## src/rtl/ping_pong_pkg.sv

```systemverilog
// Sizing and shared types for the west-edge ping-pong operand buffer.
// All widths derive from element width, chunking and core count.
package ping_pong_pkg;

    localparam int WIDTH             = 16;
    localparam int PP_CHUNK_SIZE     = 4;
    localparam int W_NUM_CORES_A     = 2;
    localparam int W_TOTAL_MODULES   = 2;
    localparam int W_COL_X           = 4;
    localparam int TOTAL_INPUT_W_W   = 2;
    localparam int COL_SIZE_MAT_C_PP = 2;

    localparam int W_MODULE_WIDTH = WIDTH * PP_CHUNK_SIZE * W_NUM_CORES_A;
    localparam int W_IN_WIDTH     = W_MODULE_WIDTH * W_TOTAL_MODULES;
    localparam int W_TOTAL_DEPTH  = W_COL_X * TOTAL_INPUT_W_W;
    localparam int W_WR_ROWS      = W_TOTAL_DEPTH / W_TOTAL_MODULES;

    localparam int ADDR_WIDTH_W = (W_TOTAL_DEPTH > 1) ? $clog2(W_TOTAL_DEPTH) : 1;
    localparam int WR_ROW_W     = (W_WR_ROWS > 1) ? $clog2(W_WR_ROWS) : 1;
    localparam int PASS_W       = (COL_SIZE_MAT_C_PP > 1) ? $clog2(COL_SIZE_MAT_C_PP) : 1;

    typedef enum logic {RD_IDLE, RD_STREAM} pp_rd_state_t;

endpackage

```

## src/rtl/west_ping_pong_buffer_if.sv

```systemverilog
// Upstream beat handshake and west-edge word handshake of the buffer.
// The slave modport is the buffer side, master is the environment side.
interface west_ping_pong_buffer_if;
    import ping_pong_pkg::*;

    logic                      in_valid;
    logic                      in_ready;
    logic [W_IN_WIDTH-1:0]     in_data;
    logic                      out_valid;
    logic                      out_ready;
    logic [W_MODULE_WIDTH-1:0] out_data;
    logic                      out_last;
    logic [1:0]                bank_full;

    modport slave (
        input  in_valid, in_data, out_ready,
        output in_ready, out_valid, out_data, out_last, bank_full
    );

    modport master (
        output in_valid, in_data, out_ready,
        input  in_ready, out_valid, out_data, out_last, bank_full
    );

endinterface

```

## src/rtl/pp_bank_ram.sv

```systemverilog
// One bank: wide row writes of a full input beat, narrow word reads.
// Read data is registered and holds whenever no read is issued.
module pp_bank_ram
    import ping_pong_pkg::*;
(
    input  logic                      clk,
    input  logic                      i_we,
    input  logic [WR_ROW_W-1:0]       i_wr_row,
    input  logic [W_IN_WIDTH-1:0]     i_wr_data,
    input  logic                      i_re,
    input  logic [ADDR_WIDTH_W-1:0]   i_rd_addr,
    output logic [W_MODULE_WIDTH-1:0] o_rd_data
);

    logic [W_MODULE_WIDTH-1:0] r_mem [W_TOTAL_DEPTH];
    logic [W_MODULE_WIDTH-1:0] r_rd_data;

    always_ff @(posedge clk) begin
        if (i_we) begin
            for (int m = 0; m < W_TOTAL_MODULES; m++) begin
                r_mem[ADDR_WIDTH_W'(int'(i_wr_row) * W_TOTAL_MODULES + m)]
                    <= i_wr_data[m*W_MODULE_WIDTH +: W_MODULE_WIDTH];
            end
        end
        if (i_re) begin
            r_rd_data <= r_mem[i_rd_addr];
        end
    end

    assign o_rd_data = r_rd_data;

endmodule

```

## src/rtl/west_ping_pong_buffer.sv

```systemverilog
// Ping-pong west-edge store: one bank fills while the other is replayed
// NUM_REUSE times as a stream of MODULE_WIDTH words.
module west_ping_pong_buffer
    import ping_pong_pkg::*;
(
    input logic                     clk,
    input logic                     rst,
    west_ping_pong_buffer_if.slave  bus
);

    if ((W_TOTAL_DEPTH % W_TOTAL_MODULES) != 0) begin : g_depth_chk
        $error("DEPTH must be a multiple of TOTAL_MODULES");
    end

    localparam logic [ADDR_WIDTH_W-1:0] LAST_ADDR =
        ADDR_WIDTH_W'(W_TOTAL_DEPTH - 1);
    localparam logic [PASS_W-1:0] LAST_PASS = PASS_W'(COL_SIZE_MAT_C_PP - 1);
    localparam logic [WR_ROW_W-1:0] LAST_ROW = WR_ROW_W'(W_WR_ROWS - 1);

    logic [1:0]              r_bank_full;
    logic                    r_wr_sel;
    logic                    r_rd_sel;
    logic                    r_iss_sel;
    logic [WR_ROW_W-1:0]     r_wr_row;
    logic [ADDR_WIDTH_W-1:0] r_rd_addr;
    logic [PASS_W-1:0]       r_pass;
    pp_rd_state_t            r_state;
    logic                    r_out_valid;
    logic                    r_out_last;
    logic                    r_out_sel;

    pp_rd_state_t            w_state_nx;
    logic [ADDR_WIDTH_W-1:0] w_addr_nx;
    logic [PASS_W-1:0]       w_pass_nx;
    logic                    w_iss_sel_nx;

    logic                      w_in_acc;
    logic                      w_wr_done;
    logic                      w_out_acc;
    logic                      w_rd_done;
    logic                      w_rd_en;
    logic                      w_iss_last;
    logic [1:0]                w_set;
    logic [1:0]                w_clr;
    logic [1:0]                w_we;
    logic [1:0]                w_re;
    logic [W_MODULE_WIDTH-1:0] w_rd_data [2];

    assign bus.in_ready = !r_bank_full[r_wr_sel];

    assign w_in_acc  = bus.in_valid && bus.in_ready;
    assign w_wr_done = w_in_acc && (r_wr_row == LAST_ROW);
    assign w_out_acc = r_out_valid && bus.out_ready;
    assign w_rd_done = w_out_acc && r_out_last;

    assign w_set = w_wr_done ? (2'b01 << r_wr_sel) : 2'b00;
    assign w_clr = w_rd_done ? (2'b01 << r_rd_sel) : 2'b00;

    assign w_rd_en    = (r_state == RD_STREAM) && (!r_out_valid || bus.out_ready);
    assign w_iss_last = (r_rd_addr == LAST_ADDR) && (r_pass == LAST_PASS);

    assign w_we[0] = w_in_acc && !r_wr_sel;
    assign w_we[1] = w_in_acc &&  r_wr_sel;
    assign w_re[0] = w_rd_en  && !r_iss_sel;
    assign w_re[1] = w_rd_en  &&  r_iss_sel;

    for (genvar b = 0; b < 2; b++) begin : g_bank
        pp_bank_ram u_ram (
            .clk       (clk),
            .i_we      (w_we[b]),
            .i_wr_row  (r_wr_row),
            .i_wr_data (bus.in_data),
            .i_re      (w_re[b]),
            .i_rd_addr (r_rd_addr),
            .o_rd_data (w_rd_data[b])
        );
    end

    // Issue runs one word ahead of drain, so it may move to the next bank
    // while the previous bank's final word still waits in the output stage.
    always_comb begin
        w_state_nx   = r_state;
        w_addr_nx    = r_rd_addr;
        w_pass_nx    = r_pass;
        w_iss_sel_nx = r_iss_sel;
        unique case (r_state)
            RD_IDLE: begin
                if (r_bank_full[r_iss_sel]) begin
                    w_state_nx = RD_STREAM;
                    w_addr_nx  = '0;
                    w_pass_nx  = '0;
                end
            end
            RD_STREAM: begin
                if (w_rd_en) begin
                    if (w_iss_last) begin
                        w_iss_sel_nx = !r_iss_sel;
                        w_addr_nx    = '0;
                        w_pass_nx    = '0;
                        if (!r_bank_full[!r_iss_sel]) begin
                            w_state_nx = RD_IDLE;
                        end
                    end else if (r_rd_addr == LAST_ADDR) begin
                        w_addr_nx = '0;
                        w_pass_nx = r_pass + 1'b1;
                    end else begin
                        w_addr_nx = r_rd_addr + 1'b1;
                    end
                end
            end
        endcase
    end

    always_ff @(posedge clk or posedge rst) begin
        if (rst) begin
            r_state   <= RD_IDLE;
            r_rd_addr <= '0;
            r_pass    <= '0;
            r_iss_sel <= 1'b0;
        end else begin
            r_state   <= w_state_nx;
            r_rd_addr <= w_addr_nx;
            r_pass    <= w_pass_nx;
            r_iss_sel <= w_iss_sel_nx;
        end
    end

    always_ff @(posedge clk or posedge rst) begin
        if (rst) begin
            r_bank_full <= 2'b00;
            r_wr_sel    <= 1'b0;
            r_rd_sel    <= 1'b0;
            r_wr_row    <= '0;
        end else begin
            r_bank_full <= (r_bank_full | w_set) & ~w_clr;
            if (w_in_acc) begin
                r_wr_row <= w_wr_done ? '0 : r_wr_row + 1'b1;
            end
            if (w_wr_done) begin
                r_wr_sel <= !r_wr_sel;
            end
            if (w_rd_done) begin
                r_rd_sel <= !r_rd_sel;
            end
        end
    end

    always_ff @(posedge clk or posedge rst) begin
        if (rst) begin
            r_out_valid <= 1'b0;
            r_out_last  <= 1'b0;
            r_out_sel   <= 1'b0;
        end else if (!r_out_valid || bus.out_ready) begin
            r_out_valid <= w_rd_en;
            r_out_last  <= w_rd_en && w_iss_last;
            if (w_rd_en) begin
                r_out_sel <= r_iss_sel;
            end
        end
    end

    assign bus.out_valid = r_out_valid;
    assign bus.out_last  = r_out_last;
    assign bus.out_data  = r_out_valid ? w_rd_data[r_out_sel] : '0;
    assign bus.bank_full = r_bank_full;

    a_no_same_bank_set_clr: assert property (
        @(posedge clk) disable iff (rst)
        !(w_wr_done && w_rd_done && (r_wr_sel == r_rd_sel))
    );

endmodule
```

## src/flat_wrapper.sv

```systemverilog
// flat-port wrapper written by rule: the top's interface ports become plain ports
module west_ping_pong_buffer_flat import ping_pong_pkg::*;
  (clk, rst, bus_in_valid, bus_in_data, bus_out_ready, bus_in_ready, bus_out_valid, bus_out_data, bus_out_last, bus_bank_full);
  west_ping_pong_buffer_if bus_i ();
  input logic clk;
  input logic rst;
  input wire logic [$bits(bus_i.in_valid)-1:0] bus_in_valid;
  input wire logic [$bits(bus_i.in_data)-1:0] bus_in_data;
  input wire logic [$bits(bus_i.out_ready)-1:0] bus_out_ready;
  output wire logic [$bits(bus_i.in_ready)-1:0] bus_in_ready;
  output wire logic [$bits(bus_i.out_valid)-1:0] bus_out_valid;
  output wire logic [$bits(bus_i.out_data)-1:0] bus_out_data;
  output wire logic [$bits(bus_i.out_last)-1:0] bus_out_last;
  output wire logic [$bits(bus_i.bank_full)-1:0] bus_bank_full;
  assign bus_i.in_valid = bus_in_valid;
  assign bus_i.in_data = bus_in_data;
  assign bus_i.out_ready = bus_out_ready;
  assign bus_in_ready = bus_i.in_ready;
  assign bus_out_valid = bus_i.out_valid;
  assign bus_out_data = bus_i.out_data;
  assign bus_out_last = bus_i.out_last;
  assign bus_bank_full = bus_i.bank_full;
  west_ping_pong_buffer u_core (.clk(clk), .rst(rst), .bus(bus_i));
endmodule
```

## config.mk

```make
export PLATFORM = ihp-sg13g2
export DESIGN_NAME = west_ping_pong_buffer_flat
export DESIGN_NICKNAME = d
export VERILOG_FILES = /design/src/rtl/ping_pong_pkg.sv /design/src/rtl/west_ping_pong_buffer_if.sv /design/src/rtl/pp_bank_ram.sv /design/src/rtl/west_ping_pong_buffer.sv /design/src/flat_wrapper.sv
export SDC_FILE = /design/constraint.sdc
export NUM_CORES = 2
export LEC_CHECK = 0
export BUFFER_PORTS_ARGS = -buffer_cell sg13g2_buf_2
export CAP_MARGIN = 20
export CORE_MARGIN = 18
export CORE_UTILIZATION = 25
export CTS_BUF_LIST = sg13g2_buf_4
export CTS_CLUSTER_DIAMETER = 40
export DETAILED_ROUTE_END_ITERATION = 12
export GPL_TIMING_DRIVEN = 0
export PLACE_DENSITY_LB_ADDON = 0.2
export SYNTH_ARGS = -nofsm -noshare
export SYNTH_HDL_FRONTEND = slang
export SYNTH_SLANG_ARGS = --single-unit
```

## constraint.sdc

```tcl
create_clock -name clk -period 1.5 [get_ports clk]
set_input_delay 0.3 -clock clk [delete_from_list [all_inputs] [get_ports clk]]
set_output_delay 0.3 -clock clk [all_outputs]
set_load 0.01 [all_outputs]
```

==> flow_summary.toml <==
[pwr]
power_frac_seq_pct = 52.7
p_sw_uw = 64100
max-vdd-ir-drop_mv = 44.0
p_clk_share_pct = 15.9
p_leak_uw = 35.6
power_density_nw_per_um2 = 1010
sw_frac_of_total_pct = 25.3
total_power_uw = 254000
intPower_uw = 190000
pwr-share-comb_pct = 31.4

[die]
row_count = 235
die_w_um = 927
start_util_pct = 25.1
io_pins = 393
die-area_um2 = 860000
tap_cells = 0
core_um2 = 791000
die_h_um = 927

[yosys]
syn-instance-count = 7441
ys_ff_latch = 2319
synth-xor-area-share_pct = 0.0365
synthMuxAreaShare_pct = 28.3
synthSimpleGateAreaFrac_pct = 2.23
seq_area_frac_synth_pct = 57.2
yosysTopAreaCellShare_pct = 57.2
ys_warn_count = 1
avgSynthCellArea_um2 = 26.7
ys_types = 32
synth_top_area_cell = "dfrbpq_1"
synthTopCellsByArea = "dfrbpq_1, mux2_1, mux4_1"
ys_top_cells_by_count = "mux2_1, dfrbpq_1, nand2_1, buf_1, inv_1"
synth.most_common_cell = "mux2_1"
synth_compound_area_share_pct = 3.90
synth_comb_area_leader = "multiplexers"
synth_ff_type = "dfrbpq_1"
synth_area_um2 = 199000

[placed_design]
placed_cells = 10400
place_hpwl_um = 432000
portBuffers = 134
place_ws_ns = -1.59
routabilityCongestion = 0.467
dpl-instance-area_um2 = 220000

[global_routing]
grt_start_max_net_pins = 17
antenna_found_initial = 27
grt_use_metal4_pct = 0.0573
grt_pass1_vias = 76200
grt.total_usage_pct = 8.39
grt_pass1_wl_um = 767000
metal2_usage_pct = 19.5
metal3_usage_pct = 14.4
busiest_layer = "Metal2"
grt_overflow = 0

[routing]
wl_per_cell_um = 46.9
antenna_left = 0
drt_pass1_iterations = 5
vias = 69100
drc = 0
drt_iter0_drc = 2885
wl_um = 570000
routed_via_density = 5.68

[clock_network]
htree_levels = 7
cts-buffers-inserted = 750
cts_tree = "done"
cts_max_path_buffers = 5
clock_latency_ns = 0.91
clock_sinks = 2319
root_buffer = "buf_4"
clk_pin_slew_worst_paths_ns = 0.04

[critical_path]
worstSetupStartpoint = "u_core.r_out_sel$_DFFE_PP0P_"
cp.required_ns = 1.20
path_max_fanout = 8
reg2reg_to = "u_core.g_bank[1].u_ram.o_rd_data[17]$_DFFE_PP_"
arrival_ns = 2.10
reg2reg_from = "u_core.bus.out_valid$_DFFE_PP0P_"
rr_worst_depth = 12
start_kind = "flip-flop"
setup.worst_path.end_class = "primary output"
endpoint = "bus_out_data[69]"
critPathKind = "flip-flop to primary output"
r2r_slack_ns = -0.29

[timing]
min_period_over_period_pct = 160
report.final.hold_viol_count = 0
fin_ws_ns = -0.895
timing.fmax_ghz = 0.418
slew_violations = 0
setup_viol = 1452
drv_fanout = 4
worst_pin_slew_ns = 0.582
fin_skew_ns = 0.0458
rsz0062_at_grt = "yes"
period_minus_slack_ns = 2.40
maxSlewHeadroom_pct = 76.8

[run]
drv_cap = 0

[finish]
area_growth_pct = 26.0
final_cell_area_um2 = 250000
drive_gt1_share_pct = 17.1
stdcell_count = 12200
nNetsFinal = 12000
nFillCells = 50200

[run_status]
violations = "max-fanout violations, negative setup slack"
outcome = "finished, violations left"

[worst_hold_path]
hold_path_class = "primary input to flip-flop"
-- timing repair --
action | 4_1_cts | 5_1_grt
setup endpoints to repair | 1941 | 2039
setup buffers | 70 | 39
resized for setup | 551 | 216
pin swaps | 175 | 83
hold buffers | 458 | 83
endpoints found under the hold margin | 2080 | 411
-- placed cells by master (no fill, tap or decap), drive strengths merged --
cell type / netlist / routed
mux2: 2561 / 2561
buf: 828 / 2336
dfrbpq: 2319 / 2319
tiehi: 1 / 2304
inv: 262 / 633
dlygate4sd3: 0 / 541
nand2: 396 / 396
a221oi: 256 / 256
mux4: 256 / 256
a22oi: 256 / 256
o21ai: 136 / 136
and2: 128 / 128
nor2: 8 / 8
nor3: 7 / 7
nand3: 6 / 6
xnor2: 5 / 5
nand2b: 4 / 4
nor2b: 4 / 4
antennanp: 0 / 2
nand3b: 2 / 2
nand4: 2 / 2
a21oi: 1 / 1
and3: 1 / 1
nor4: 1 / 1
or4: 1 / 1
-- area by class of cell --
class	count	area, um^2	area share, %
clock inverters	371	2990	1.20
inverters	262	1430	0.570
flip-flops and latches	2319	114000	45.4
diodes	2	10.9	0.00435
plain buffers	821	16300	6.53
clock buffers	791	11500	4.59
multi-input cells	4031	68700	27.5
tie cells	2304	16700	6.68
repair buffers	1265	18900	7.55
-- cell families after synthesis --
logic type,after synthesis
DFF,2319
buffers and inverters,1090
AOI/OAI and AO/OA,649
muxes,2817
and+or+nand+nor,560
xor gates and xnor gates,5
other,1
-- power groups by stage --
stage / Clock (uW) / Combinational (uW) / Sequential (uW)
2_1_floorplan: 0 / 48700 / 131000
3_3_place_gp: 0 / 69400 / 133000
3_5_place_dp: 0 / 73000 / 135000
4_1_cts: 40500 / 79600 / 134000
5_1_grt: 43800 / 86600 / 136000
6_report: 40400 / 79700 / 134000
-- how the worst min path moves through the flow --
stage	start	end	slack (ns)	cells past startpoint
2_1_floorplan	u_core.r_rd_sel$_DFFE_PP0P_	u_core.r_rd_sel$_DFFE_PP0P_	0.27	1
3_3_place_gp	u_core.r_rd_sel$_DFFE_PP0P_	u_core.r_rd_sel$_DFFE_PP0P_	0.28	1
3_5_place_dp	u_core.g_bank[1].u_ram.o_rd_data[14]$_DFFE_PP_	u_core.g_bank[1].u_ram.o_rd_data[14]$_DFFE_PP_	0.29	2
4_1_cts	bus_in_data[98]	u_core.g_bank[0].u_ram.r_mem[4][98]$_DFFE_PP_	0.0008	3
5_1_grt	bus_in_data[195]	u_core.g_bank[1].u_ram.r_mem[7][67]$_DFFE_PP_	0.002	3
6_report	bus_in_data[254]	u_core.g_bank[0].u_ram.r_mem[5][126]$_DFFE_PP_	0.18	3
-- sequential cells by signal (all words and copies together), names as in the netlist --
name and count:
u_core.bus.bank_full 2, u_core.r_wr_sel 1, u_core.r_pass 1, u_core.r_state 1, u_core.bus.out_valid 1, u_core.g_bank.u_ram.o_rd_data 256
u_core.r_wr_row 2, u_core.bus.out_last 1, u_core.r_rd_addr 3, u_core.r_out_sel 1, u_core.g_bank.u_ram.r_mem 2048, u_core.r_rd_sel 1
u_core.r_iss_sel 1
-- routing by layer --
| metal | share of wire, % | wire [um] | vias up |
|---|---|---|---|
| Metal5 | 0.060 | 345 | - |
| Metal4 | 0.95 | 5420 | 42 |
| Metal3 | 47 | 266000 | 695 |
| Metal2 | 52 | 299000 | 32600 |
| Metal1 | - | - | 35800 |
-- through the flow --
stage          util (%)  hold slack, ns  setup TNS, ns
2_1_floorplan         -           0.271              0
3_3_place_gp       27.4           0.283        -130.36
3_5_place_dp       27.8           0.287        -870.64
4_1_cts            31.2        0.000845        -452.10
5_1_grt            31.6         0.00207        -480.19
6_report           31.6           0.183        -196.75
-- worst max-delay path, stage by stage (launching register included) --
cell and delay [ns]:
dfrbpq_1 0.19, buf_8 0.10, buf_16 0.09, buf_8 0.08, buf_16 0.08, buf_16 0.07, buf_16 0.07, o21ai_1 0.29
and2_1 0.16, buf_2 0.09
Power figures use the tool's default switching activity.
